**src/rtl/f_pc_npc_pkg.sv**
```systemverilog
// Shared fetch-stage constants: next-PC select encodings and the instruction
// memory address map, also consumed by CP0 and the D-stage control unit.
package f_pc_npc_pkg;

    localparam logic [2:0] NPC_PC4 = 3'd0;
    localparam logic [2:0] NPC_B   = 3'd1;
    localparam logic [2:0] NPC_J   = 3'd2;
    localparam logic [2:0] NPC_JR  = 3'd3;

    localparam logic [31:0] PC_RESET  = 32'h0000_3000;
    localparam logic [31:0] EXC_ENTRY = 32'h0000_4180;
    localparam logic [31:0] IM_BASE   = 32'h0000_3000;
    localparam logic [31:0] IM_END    = 32'h0000_6ffc;

endpackage

```
**src/rtl/f_npc_calc.sv**
```systemverilog
// Combinational next-PC target mux for branch, jump, jump-register and
// sequential fetch. Exception/eret redirects are handled by the caller.
module f_npc_calc
    import f_pc_npc_pkg::*;
(
    input  logic [2:0]  op,
    input  logic        cmp,
    input  logic [31:0] f_pc,
    input  logic [31:0] d_pc,
    input  logic [25:0] d_imm26,
    input  logic [31:0] d_rs_data,
    output logic [31:0] npc
);

    logic [31:0] pc4;
    logic [31:0] branch_target;
    logic [31:0] jump_target;

    // Targets are relative to D_PC so the delay-slot instruction always runs.
    assign pc4           = f_pc + 32'd4;
    assign branch_target = d_pc + 32'd4 + {{14{d_imm26[15]}}, d_imm26[15:0], 2'b00};
    assign jump_target   = {d_pc[31:28], d_imm26, 2'b00};

    always_comb begin
        npc = pc4;
        case (op)
            NPC_B:   npc = cmp ? branch_target : pc4;
            NPC_J:   npc = jump_target;
            NPC_JR:  npc = d_rs_data;
            default: npc = pc4;
        endcase
    end

endmodule

```
**src/rtl/f_pc_npc.sv**
```systemverilog
// F-stage PC register with redirect priority (reset > req > stall > eret >
// D-stage target), fetch address error detection and delay-slot flag.
module f_pc_npc
    import f_pc_npc_pkg::*;
(
    input  logic        clk,
    input  logic        reset,
    input  logic        stall,
    input  logic        req,
    input  logic        eret,
    input  logic [31:0] EPC,
    input  logic [2:0]  CU_NPC_op,
    input  logic        D_CMP_out,
    input  logic [31:0] D_PC,
    input  logic [25:0] D_imm26,
    input  logic [31:0] D_rs_Data,
    output logic [31:0] F_PC,
    output logic        F_ExcAdEL,
    output logic        F_BD
);

    logic [31:0] pc;
    logic [31:0] npc_target;

    f_npc_calc u_calc (
        .op        (CU_NPC_op),
        .cmp       (D_CMP_out),
        .f_pc      (pc),
        .d_pc      (D_PC),
        .d_imm26   (D_imm26),
        .d_rs_data (D_rs_Data),
        .npc       (npc_target)
    );

    // Exception entry must not be lost to a hazard freeze, so req beats stall.
    always_ff @(posedge clk) begin
        if (reset) begin
            pc <= PC_RESET;
        end else if (req) begin
            pc <= EXC_ENTRY;
        end else if (!stall) begin
            pc <= eret ? EPC : npc_target;
        end
    end

    assign F_PC      = pc;
    assign F_ExcAdEL = (pc[1:0] != 2'b00) || (pc < IM_BASE) || (pc > IM_END);
    // Raw decode of the op: a not-taken branch still marks its slot.
    assign F_BD      = !reset && (CU_NPC_op != NPC_PC4);

endmodule

```
**config.mk**
```make
export PLATFORM = asap7
export DESIGN_NAME = f_pc_npc
export DESIGN_NICKNAME = d
export VERILOG_FILES = /design/src/rtl/f_pc_npc_pkg.sv /design/src/rtl/f_npc_calc.sv /design/src/rtl/f_pc_npc.sv
export SDC_FILE = /design/constraint.sdc
export NUM_CORES = 1
export LEC_CHECK = 0
export BUFFER_PORTS_ARGS = -buffer_cell BUFx2_ASAP7_75t_R
export CORE_UTILIZATION = 49
export CORNER = BC
export CTS_CLUSTER_SIZE = 24
export DETAILED_ROUTE_END_ITERATION = 8
export HOLD_SLACK_MARGIN = 10.0
export PLACE_DENSITY = 0.86
export SETUP_SLACK_MARGIN = 5.0
export SLEW_MARGIN = 20
export SYNTH_ARGS = -nofsm -noshare
export SYNTH_HDL_FRONTEND = slang
export SYNTH_SLANG_ARGS = --single-unit
```
**constraint.sdc**
```tcl
# times in ps, capacitances in fF
create_clock -name clk -period 701 [get_ports clk]
set_input_delay 175.25 -clock clk [delete_from_list [all_inputs] [get_ports clk]]
set_output_delay 175.25 -clock clk [all_outputs]
set_load 2 [all_outputs]
```
======== Yosys cells after proc, flatten, opt, wreduce, memory -nomap -nowiden ========
Cells that the tools add are included.
storage, ports and cells
  bits in registers ....................... 32
  input bits .............................. 131
  logic and storage cells ................. 23
operators by class
  $add $sub $neg .......................... 3
  magnitude comparators ................... 2
  equal/unequal tests ..................... 4
  muxes and demuxes ....................... 5
  reductions and logical operators ........ 7
operators with widths
  kind                                                                               count
  32-bit case mux with 3 select lines                                                1
  32-bit by 3-bit adder with 32-bit output, second input constant                    2
  32-bit two-way mux                                                                 2
  32-bit adder                                                                       1
  32-bit by 15-bit greater-than comparator with 1-bit output, second input constant  1
  32-bit by 14-bit < comparator with 1-bit output, second input constant             1
  15-bit two-way mux                                                                 2
  3-bit by 2-bit equality test with 1-bit output, second input constant              2
  3-bit by 1-bit equality test with 1-bit output, second input constant              1
  3-bit nonzero test                                                                 1
  1-bit logical OR                                                                   2
  2-bit by 1-bit inequality test with 1-bit output, second input constant            1
  2-bit nonzero test                                                                 1
  2-bit OR reduction                                                                 1
  1-bit logical AND                                                                  1
  1-bit zero test                                                                    1

======== Logic depth before layout (Yosys ltp) ========
Gate-level depths: netlist of run 1.
  depth in word-level cells ............... 7
  gate-level depth with buffers ........... 13

======== Hierarchy ========
A second synthesis of run 1 with hierarchy kept.
unflattened totals
  cell total of the unflattened synthesis .. 835
  area total of the unflattened synthesis .. 94.974 µm²
by module, submodules not included
  module      instances  cells an instance  area each (µm²)
  f_npc_calc  1          613                68.001
  f_pc_npc    1          222                26.973

======== Worst setup path before layout of run 1 ========
No wires, ideal clock.
  kind .................................... in2reg
  start point ............................. in D_PC[7]
  end point ............................... reg pc[30], in the netlist F_PC[30]
  setup time .............................. 15.4 ps
  arrival ................................. 456.4 ps
  required time ........................... 685.6 ps
  setup slack ............................. 229.3 ps
  stages .................................. 11
  path buffers ............................ 0
  path through ............................ AND2x2 -> INVx1 -> FAx1 -> AO21x1 -> OA211x2 -> AO221x1 -> AO21x1 -> AO21x1 -> XOR2x2 -> AO221x1 -> AO32x1
between the ends
  word-level cells in the longest chain between the ends .. 5
ends and longest elaborated chain
  item                                      RTL line          text
  start, declared                           f_pc_npc.sv:14    input logic [31:0] D_PC,
  32-bit by 3-bit adder with 32-bit output  f_npc_calc.sv:21  assign branch_target = d_pc + 32'd4 + {{14{d_imm26[15]}}, d_imm26[15:0], 2'b00};
  32-bit adder                              f_npc_calc.sv:21
  32-bit two-way mux                        f_npc_calc.sv:27  NPC_B: npc = cmp ? branch_target : pc4;
  32-bit case mux with 3 select lines       f_npc_calc.sv:26  case (op)
  32-bit two-way mux                        f_pc_npc.sv:42    pc <= eret ? EPC : npc_target;
  end signal, assigned                      f_pc_npc.sv:42
  end, declared                             f_pc_npc.sv:22    logic [31:0] pc;
No other way between the ends.
A chain may end at the register's enable or synchronous reset.

======== Final worst setup path of run 1 ========
  start point ............................. in D_imm26[5]
  end point ............................... reg pc[30], in the netlist F_PC[30]
between the ends
  word-level cells in the longest chain between the ends .. 4
ends and longest elaborated chain
  item                                 RTL line          text
  start, declared                      f_pc_npc.sv:15    input logic [25:0] D_imm26,
  32-bit adder                         f_npc_calc.sv:21
  32-bit two-way mux                   f_npc_calc.sv:27
  32-bit case mux with 3 select lines  f_npc_calc.sv:26
  32-bit two-way mux                   f_pc_npc.sv:42
No other way between the ends.

==> results of run 1 <==
[cell families after synthesis]
group,Yosys count,synth area share
compound gates,231,0.3461
buf+inv,112,0.07824
fa+ha+maj,8,0.01499
flops,32,0.1170
simple gates,227,0.2645
xor+xnor,89,0.1792
[layout by cell type, fill, tap and decap left out, types with 2 or more instances in the layout]
cell type,netlist,layout
FAx1,2,2
OR2x2,17,17
OR3x1,34,34
MAJx2,6,6
AND4x1,19,19
OR5x1,5,5
NOR2x1,22,22
OA22x2,4,4
AO22x1,4,4
BUFx2,41,166
AO21x1,59,59
OA21x2,34,34
OA211x2,25,25
XNOR2x2,59,59
XOR2x2,29,29
NOR3x1,5,5
AOI211x1,4,4
NAND2x1,22,22
AO32x1,18,18
BUFx4,0,5
AND3x1,27,27
OR4x1,15,15
AO221x1,32,32
OAI21x1,18,18
OA31x2,4,4
INVx1,69,69
AND5x1,5,5
DFFHQNx1,32,32
AND2x2,55,55
AOI221x1,2,2
AO222x2,14,14
AOI21x1,10,10
[power by group through the flow]
stage | Clock [uW] | Combinational (uW) | Sequential, uW
after detailed placement | 0 | 176 | 78.8
final | 49.4 | 177 | 76.6
after CTS | 49.1 | 176 | 76.5
after global routing | 50.9 | 183 | 76.7
after floorplan | 0 | 142 | 78.2
after global placement | 0 | 175 | 78.7
[worst max-delay path, delay by kind of cell]
family | cells | cell delay [ps]
AO/OA/AOI/OAI | 7 | 177
adder cells (fa/ha/maj) | 1 | 82
XOR/XNOR | 1 | 23
buffers and inverters | 2 | 22
AND/OR/NAND/NOR | 1 | 16
[final timing paths]
kind,startpoint,end,slack (ps),depth (start not counted)
worst min-delay path,F_PC[15],F_PC[15],58,2
worst max register to register,F_PC[2],F_PC[31],338,10
worst max-delay path,D_imm26[5],F_PC[30],236,12
worst min register to register,F_PC[15],F_PC[15],58,2
[final cells by class]
class / count / share of cell area
clock buffers: 8 / 0.008405
repair buffers: 164 / 0.1300
multi-input cells: 555 / 0.6981
flip-flops and latches: 32 / 0.1015
well taps: 92 / 0.02918
inverters: 69 / 0.03283
[routing by layer]
metal / wire [um] / part of all wire / up-vias / global-route usage
M7: 0 / 0 / - / 0
M1: - / - / 2826 / -
M5: 154 / 0.068 / 2 / 0.05097
M6: 0 / 0 / 2 / 0
M2: 732 / 0.32 / 3865 / 0.2832
M3: 990 / 0.44 / 728 / 0.2257
M4: 377 / 0.17 / 128 / 0.03650
[metrics by stage]
stage          power, uW  setup WS, ps    util  cells  hold WS [ps]
4_1_cts            301.6         238.3  0.5833    920         57.03
3_3_place_gp       253.4         198.4  0.5784    912         55.31
6_report           303.3         236.0  0.5833    920         57.86
2_1_floorplan      219.8         229.3       -    699         51.64
5_1_grt            311.0         229.4  0.5833    920         58.45
3_5_place_dp       254.5         189.6  0.5784    912         56.71
==> qor.csv, run 1 <==
stage,metric,value,unit
synthesis,netlist_instances,699,
clock_network,cts_hold_buf,0,
power,ir_drop,0.001148,V
final_layout,area.sequential,9.331,sq um
synthesis,ys_ff_latch,32,
timing,clock_skew,2.065,ps
timing,tns,0,ps
critical_path,cp-end-kind,register,
outcome,status,completed,
clock_network,clockBufferDepth,2,
global_route,grt_pass1_wl,3368,um
final_layout,drive_gt1_frac,0.5097,
timing,fmax,2.151,GHz
power,clkPwrFrac,0.163,
floorplan,die_w,14.76,um
detailed_routing,vias_per_cell,8.208,
final_layout,diodes,0,
final_layout,syn_to_final_growth,15.28,%
synthesis,yosys-top-cells-count,"69 x INVx1, 59 x AO21x1, 59 x XNOR2x2, 55 x AND2x2, 41 x BUFx2",
global_route,grt.overflow.total,0,
timing,tightest_slew,170.3,ps
power,p_leak,0.06252,uW
clock_network,cts-resized-gates,0,
run,drv_cap,0,
critical_path,slowest_stage,FAx1,
detailed_routing,drtPass1Iterations,4,
synthesis,syn_area_per_cell,0.1141,sq um
power,switching_share,0.3629,
critical_path,crit_top_cell,AO21x1,
synthesis,synth_area_leaders,"XNOR2x2 12%, DFFHQNx1 12%, AO21x1 6.5%",
placed_design,gp_congestion,0.6067,
floorplan,placementRows,46,
timing,rsz0062_at_grt,no,
floorplan,start_util,0.5060,
timing,fin_crit_sh,0.6633,
power,seqPwrFrac,0.253,
timing,hold_violations,0,
critical_path,worst_ep_arrival_time,499,ps
clock_network,clockRootBuffer,BUFx4,
clock_network,clock_latency,42,ps
critical_path,cp_cell_sequence,"BUFx2, AND2x2, INVx1, FAx1, AO21x1, OA211x2, AO221x1, AO21x1, AO21x1, XOR2x2, AO221x1, AO32x1",
final_layout,multi_input_area,64.18,sq um
synthesis,yosysTopAreaCell,XNOR2x2,
detailed_routing,ant_nets,0,
power,power.density,3299,nW/um^2
critical_path,crit_path_start_kind,primary input,
clock_network,path_clk_slew,16,ps
final_layout,fillers,860,
final_layout,finalInstanceArea,91.94,sq um
clock_network,cts-buffers-inserted,5,
synthesis,syn_nets,832,
placed_design,hpwl,1848,um
clock_network,h-tree-depth,2,
floorplan,dieArea,217.8,sq um
synthesis,async_flop_share,0,
placed_design,io_buffers,164,
detailed_routing,drt_iter0_drc,261,
critical_path,crit_type,in2reg,
detailed_routing,drcViolationCount,0,
global_route,grt_max_degree,31,
floorplan,fp.dieH,14.76,um
critical_path,critPathMaxStageDelay,82,ps
floorplan,fp.coreArea,157.6,sq um
clock_network,cts_setup_buffers,0,
clock_network,cts_sinks,32,
synthesis,ys_seq_area_frac,0.1170,
floorplan,boundaryPins,165,
placed_design,dpl_cell_area,91.17,sq um
power,power.net_switching,110.1,uW
timing,fin_crit,465.0,ps
global_route,globalRouteTotalUtil,0.1221,
synthesis,yosysUniqueCellTypes,38,
critical_path,worstPathRequired,735,ps
synthesis,syn-cell-area,79.75,sq um
synthesis,netlist.area_leader.share,0.1186,
global_route,grt_pass1_vias,6790,
timing,setup_viol_count_final,0,
worst_hold_path,min_path_type,reg2reg,
detailed_routing,via_count,7551,
critical_path,cp_max_fo,6,
power,p_comb_frac,0.585,
clock_network,cts_tree,built,
timing,relSlewSlack,0.4677,
synthesis,synth_most_common_cell,INVx1,
detailed_routing,avgRoutedWirePerCell,2.450,um
synthesis,synthFlopType,DFFHQNx1,
final_layout,final_nets,960,
detailed_routing,finalWirelength,2254,um
power,intPower,193.2,uW
final_layout,largest_reg_flops,32,
timing,drv_slew,0,
synthesis,yosysWarnings,1,
Power figures use the tool's default switching activity.
==> inputs of run 2 (changes only) <==
--- a/config.mk
+++ b/config.mk
@@ -5,13 +5,14 @@
 export SDC_FILE = /design/constraint.sdc
 export NUM_CORES = 1
 export LEC_CHECK = 0
+export ABC_AREA = 1
 export BUFFER_PORTS_ARGS = -buffer_cell BUFx2_ASAP7_75t_R
 export CORE_UTILIZATION = 49
 export CORNER = BC
 export CTS_CLUSTER_SIZE = 24
 export DETAILED_ROUTE_END_ITERATION = 8
 export HOLD_SLACK_MARGIN = 10.0
-export PLACE_DENSITY = 0.86
+export PLACE_DENSITY = 0.84
 export SETUP_SLACK_MARGIN = 5.0
 export SLEW_MARGIN = 20
 export SYNTH_ARGS = -nofsm -noshare
==> constraint.sdc (replaced) <==
# times in ps, capacitances in fF
create_clock -name clk -period 450 [get_ports clk]
set_input_delay 112.5 -clock clk [delete_from_list [all_inputs] [get_ports clk]]
set_output_delay 112.5 -clock clk [all_outputs]
set_load 2 [all_outputs]
==> qor.csv, run 2 <==
stage,metric,value,unit
critical_path,cp_top_family,simple AND/OR/NAND/NOR gates,
synthesis,synth_most_common_cell,INVx1,
power,total_power,536.7,uW
power,power.density,4946,nW/um^2
floorplan,start_util,0.4984,
synthesis,yosysUniqueCellTypes,39,
clock_network,h-tree-depth,2,
clock_network,clock_latency,42,ps
timing,fmax,3.087,GHz
synthesis,synth-simple-area-share,0.2775,
timing,setup_viol_count_final,0,
floorplan,boundaryPins,165,
synthesis,async_flop_share,0,
detailed_routing,m2_length,821,um
critical_path,regToRegStartpoint,F_PC[2],
synthesis,synthFlopType,DFFHQNx1,
synthesis,syn_area_per_cell,0.1077,sq um
power,power.net_switching,231.8,uW
critical_path,path_buf_inv,4,
global_route,grt_pass1_wl,3642,um
synthesis,yosys-top-cells-count,"132 x INVx1, 96 x AOI21x1, 86 x NAND2x1, 80 x AO21x1, 80 x NOR2x1",
final_layout,layout_commonest_cell,BUFx2,
worst_hold_path,hp-start,F_PC[20],
placed_design,hpwl,2002,um
global_route,grt_pass1_vias,7600,
timing,fin_crit_sh,0.7199,
synthesis,yosysWarnings,1,
detailed_routing,avgRoutedWirePerCell,2.026,um
placed_design,gp_congestion,0.5911,
clock_network,clockBufferDepth,2,
synthesis,yosysTopAreaCell,AOI21x1,
timing,relSlewSlack,0.4817,
timing,tightest_slew,165.8,ps
critical_path,slowest_stage,AND3x1,
critical_path,rrSetupSlack,171,ps
final_layout,layout_common_cells,"165 x BUFx2, 132 x INVx1, 96 x AOI21x1",
final_layout,largest_reg_flops,32,
timing,fin_crit,324.0,ps
clock_network,cts-buffers-inserted,5,
floorplan,fp.coreArea,191.8,sq um
critical_path,cp_max_fo,4,
detailed_routing,via_count,8075,
detailed_routing,vias_per_cell,7.115,
timing,clock_skew,2.306,ps
critical_path,cp_cell_sequence,"BUFx2, AND2x2, INVx1, FAx1, INVx1, AOI21x1, INVx1, NOR2x1, AND3x1, NOR2x1, XNOR2x2, AO21x1, AO21x1, AOI21x1",
synthesis,synth_comb_area_leader,compound AO/OA/AOI/OAI gates,
critical_path,worst_ep_arrival_time,357,ps
critical_path,cp-end-kind,register,
floorplan,fp.dieH,15.97,um
final_layout,diodes,0,
detailed_routing,drtPass1Iterations,4,
global_route,globalRouteTotalUtil,0.1082,
critical_path,crit_type,in2reg,
power,switching_share,0.4320,
clock_network,cts_tree,built,
floorplan,die_w,15.97,um
detailed_routing,drcViolationCount,0,
synthesis,synth_xor_area_frac,0.1397,
timing,hold_violations,0,
critical_path,crit_top_cell,INVx1,
final_layout,syn_to_final_growth,13.49,%
critical_path,critPathMaxStageDelay,28,ps
timing,tns,0,ps
detailed_routing,m4_length,258,um
detailed_routing,wl_m3,1081,um
final_layout,multi_input_area,76.78,sq um
critical_path,worstPathRequired,483,ps
synthesis,synth_compound_area_frac,0.3815,
final_layout,fillers,1064,
synthesis,syn-cell-area,95.62,sq um
detailed_routing,drt_iter0_drc,163,
synthesis,synth_fa_ha_area_frac,0.004270,
final_layout,drive_gt1_frac,0.3601,
power,clkPwrFrac,0.160,
clock_network,cts_setup_buffers,0,
detailed_routing,finalWirelength,2299,um
outcome,status,completed,
power,intPower,304.8,uW
timing,rsz0062_at_grt,no,
floorplan,placementRows,51,
synthesis,ys_seq_area_frac,0.09759,
clock_network,path_clk_slew,16,ps
clock_network,clockRootBuffer,BUFx4,
placed_design,io_buffers,164,
power,p_comb_frac,0.618,
synthesis,synth_area_leaders,"AOI21x1 12%, XOR2x2 11%, DFFHQNx1 9.8%",
run,drv_cap,0,
global_route,grt_max_degree,42,
final_layout,final_nets,1165,
detailed_routing,ant_nets,0,
critical_path,cp-startpoint,D_imm26[5],
clock_network,cts-resized-gates,0,
critical_path,crit_path_start_kind,primary input,
clock_network,cts_hold_buf,0,
synthesis,syn_nets,1021,
floorplan,dieArea,255.0,sq um
global_route,grt.overflow.total,0,
worst_hold_path,min_path_type,reg2reg,
timing,drv_slew,0,
power,ir_drop,0.002350,V
synthesis,netlist_instances,888,
power,seqPwrFrac,0.222,
power,p_leak,0.06795,uW
synthesis,ys_ff_latch,32,
final_layout,area.sequential,9.331,sq um
synthesis,netlist.area_leader.share,0.1171,
clock_network,cts_sinks,32,
[run 2: cell types whose count changed in the layout (fill, tap and decap cells not counted), moves of 39 or more]
cell and delta:
XNOR2x2 -47, NOR2x1 +58, INVx1 +63, OAI21x1 +58
AOI21x1 +86, NAND2x1 +64, XOR2x2 +39
[run 2: final timing paths]
kind,to,cells after the start
min reg2reg,F_PC[20],2
max,F_PC[15],14
max reg2reg,F_PC[24],13
min,F_PC[20],2
[run 2: per-layer routing]
metal | track usage | up-vias | part of all wire
M1 | - | 3214 | -
M2 | 0.2478 | 4207 | 0.36
M3 | 0.2135 | 536 | 0.47
M4 | 0.02389 | 118 | 0.11
M5 | 0.04081 | 0 | 0.060
M6 | 0 | 0 | 0
M7 | 0 | - | 0
[run 2: power by group through the flow]
| stage | sequential, uW | clock, uW | combinational, uW |
|---|---|---|---|
| floorplan | 122 | 0 | 275 |
| global placement | 123 | 0 | 327 |
| detailed placement | 123 | 0 | 330 |
| CTS | 119 | 85.5 | 331 |
| global route | 120 | 88.8 | 345 |
| finish | 119 | 85.8 | 332 |
[run 2: area by class of cell]
type,count,share of cell area
clock buffers,7,0.007524
clock inverters,1,0.0006718
inverters,137,0.05589
multi-input cells,686,0.7075
flip-flops and latches,32,0.08599
well taps,102,0.02741
repair buffers,170,0.1150
[run 2: cells by family after synthesis]
logic type / after synthesis
xor gates and xnor gates: 83
AOI/OAI and AO/OA: 327
and+or+nand+nor: 274
DFF: 32
buffers and inverters: 170
adders and majority gates: 2
[run 2: tightest hold or removal path, stage by stage, from the launching register on]
cell      delay, ps
DFFHQNx1         38
AO21x1           15
AOI21x1           6
[run 2: through the flow]
step	instance area, sq um	cells	util	hold slack, ps	worst slack, ps
after floorplan	95.62	888	-	44.09	108.7
after global placement	107.6	1127	0.5610	45.16	83.59
after detailed placement	107.6	1127	0.5610	45.35	78.42
after CTS	108.5	1135	0.5657	45.89	126.4
after global routing	108.5	1135	0.5657	47.16	114.6
final	108.5	1135	0.5657	46.31	126.0
==> inputs of run 3 (changes only) <==
==> constraint.sdc (replaced) <==
# times in ps, capacitances in fF
create_clock -name clk -period 330 [get_ports clk]
set_input_delay 82.5 -clock clk [delete_from_list [all_inputs] [get_ports clk]]
set_output_delay 82.5 -clock clk [all_outputs]
set_load 2 [all_outputs]
==> qor.csv, run 3 (same netlist as run 2, synthesis figures left out) <==
stage,metric,value,unit
outcome,status,completed,
power,ir_drop,0.002317,V
placed_design,hpwl,2039,um
clock_network,cts_sinks,32,
power,p_leak,0.06943,uW
timing,hold_violations,0,
placed_design,gp_congestion,0.6171,
floorplan,boundaryPins,165,
floorplan,start_util,0.4984,
final_layout,drive_gt1_frac,0.3711,
timing,rsz0062_at_grt,no,
clock_network,clockRootBuffer,BUFx4,
floorplan,die_w,15.97,um
floorplan,dieArea,255.0,sq um
global_route,m2_usage,0.2556,
global_route,globalRouteTotalUtil,0.1086,
worst_hold_path,holdPathStages,2,
clock_network,clock_latency,41,ps
worst_hold_path,min_path_type,reg2reg,
clock_network,cts_setup_buffers,0,
clock_network,cts_tree,built,
timing,setup_viol_count_final,0,
critical_path,crit_type,in2reg,
timing,tns,0,ps
timing,fin_crit,281.0,ps
detailed_routing,avgRoutedWirePerCell,2.013,um
global_route,use_m4,0.01663,
final_layout,largest_reg_flops,32,
floorplan,placementRows,51,
final_layout,layout_common_cells,"164 x BUFx2, 132 x INVx1, 96 x AOI21x1",
detailed_routing,vias_per_cell,7.064,
final_layout,syn_to_final_growth,15.26,%
timing,fmax,3.559,GHz
floorplan,fp.coreArea,191.8,sq um
clock_network,h-tree-depth,2,
timing,relSlewSlack,0.7313,
critical_path,cp-end-kind,register,
clock_network,cts-resized-gates,0,
placed_design,io_buffers,164,
critical_path,worstPathRequired,360,ps
global_route,grt_pass1_vias,7607,
critical_path,crit_path_start_kind,primary input,
clock_network,clockBufferDepth,2,
detailed_routing,ant_nets,0,
final_layout,layout_commonest_cell,BUFx2,
detailed_routing,drt_iter0_drc,115,
final_layout,diodes,0,
clock_network,cts_hold_buf,0,
global_route,grt_max_degree,36,
global_route,busiest_layer,M2,
final_layout,final_nets,1184,
floorplan,fp.dieH,15.97,um
global_route,grt.overflow.total,0,
run,drv_cap,0,
critical_path,cp_max_fo,4,
clock_network,cts-buffers-inserted,5,
global_route,grt_pass1_wl,3667,um
detailed_routing,drtPass1Iterations,4,
detailed_routing,via_count,8145,
final_layout,postLayoutCoreUtil,0.5745,
timing,fin_crit_sh,0.8514,
global_route,grt_util_m3,0.2160,
timing,tightest_slew,85.99,ps
detailed_routing,drcViolationCount,0,
clock_network,path_clk_slew,16,ps
detailed_routing,finalWirelength,2321,um
critical_path,ff2ff_path_depth,13,
power,power.density,6624,nW/um^2
timing,drv_slew,0,
timing,clock_skew,1.717,ps
critical_path,worst_ep_arrival_time,311,ps
## run 3: cell count changes in the layout (fill, tap and decap cells not counted)
cell    before  now
BUFx4f       0    2
BUFx6f       0    3
INVx3        1    0
BUFx3        6   22
BUFx2      165  164
BUFx12       1    0
## run 3: cell type report
| type | count | area [sq um] |
|---|---|---|
| tap | 102 | 2.974 |
| fill | 1059 | 81.63 |
| sequential | 32 | 9.331 |
| multi-input combinational | 686 | 76.78 |
| inverter | 137 | 6.065 |
| clock buffer | 7 | 0.7436 |
| timing repair buffer | 189 | 14.32 |
## run 3: per-stage QoR
stage               hold slack [ps]  cell area [sq um]  worst slack, ps  instances  power (uW)
floorplan                     44.09              95.62            18.72        888       541.4
global placement              45.10              109.5            5.155       1146       625.2
detailed placement            45.38              109.5           0.6715       1146       629.5
CTS                           45.97              110.2            49.95       1153       728.0
global route                  46.89              110.2            34.04       1153       753.1
finish                        45.87              110.2            49.04       1153       730.1
## run 3: worst max-delay path: stages
cell and delay, ps:
BUFx2 12, AND2x2 17, INVx1 9, FAx1 32
INVx1 22, NOR2x1 21, NAND2x1 21, OAI21x1 16
NAND2x1 18, AO21x1 18, AOI21x1 10, NOR2x1 12
OAI21x1 9, AOI21x1 9
## run 3: layer usage
| metal | routed length (um) | share of wire | vias up |
|---|---|---|---|
| M1 | - | - | 3250 |
| M2 | 834 | 0.36 | 4233 |
| M3 | 1101 | 0.47 | 549 |
| M4 | 259 | 0.11 | 111 |
| M5 | 126 | 0.054 | 2 |
| M6 | 0 | 0 | 0 |
| M7 | 0 | 0 | - |
## run 3: worst paths after layout
check             slack [ps]        to      from
setup / recovery          49  F_PC[28]   D_PC[7]
hold / removal            46  F_PC[20]  F_PC[20]
setup reg to reg          52  F_PC[24]   F_PC[2]
hold reg to reg           46  F_PC[20]  F_PC[20]
## run 3: power by group
group | leakage, uW | internal, uW | total (uW) | switching [uW]
clock network | 0.000554 | 50.9 | 103 | 52.6
registers | 0.00517 | 154 | 163 | 8.31
logic | 0.0637 | 208 | 464 | 255
total | 0.0694 | 414 | 730 | 316
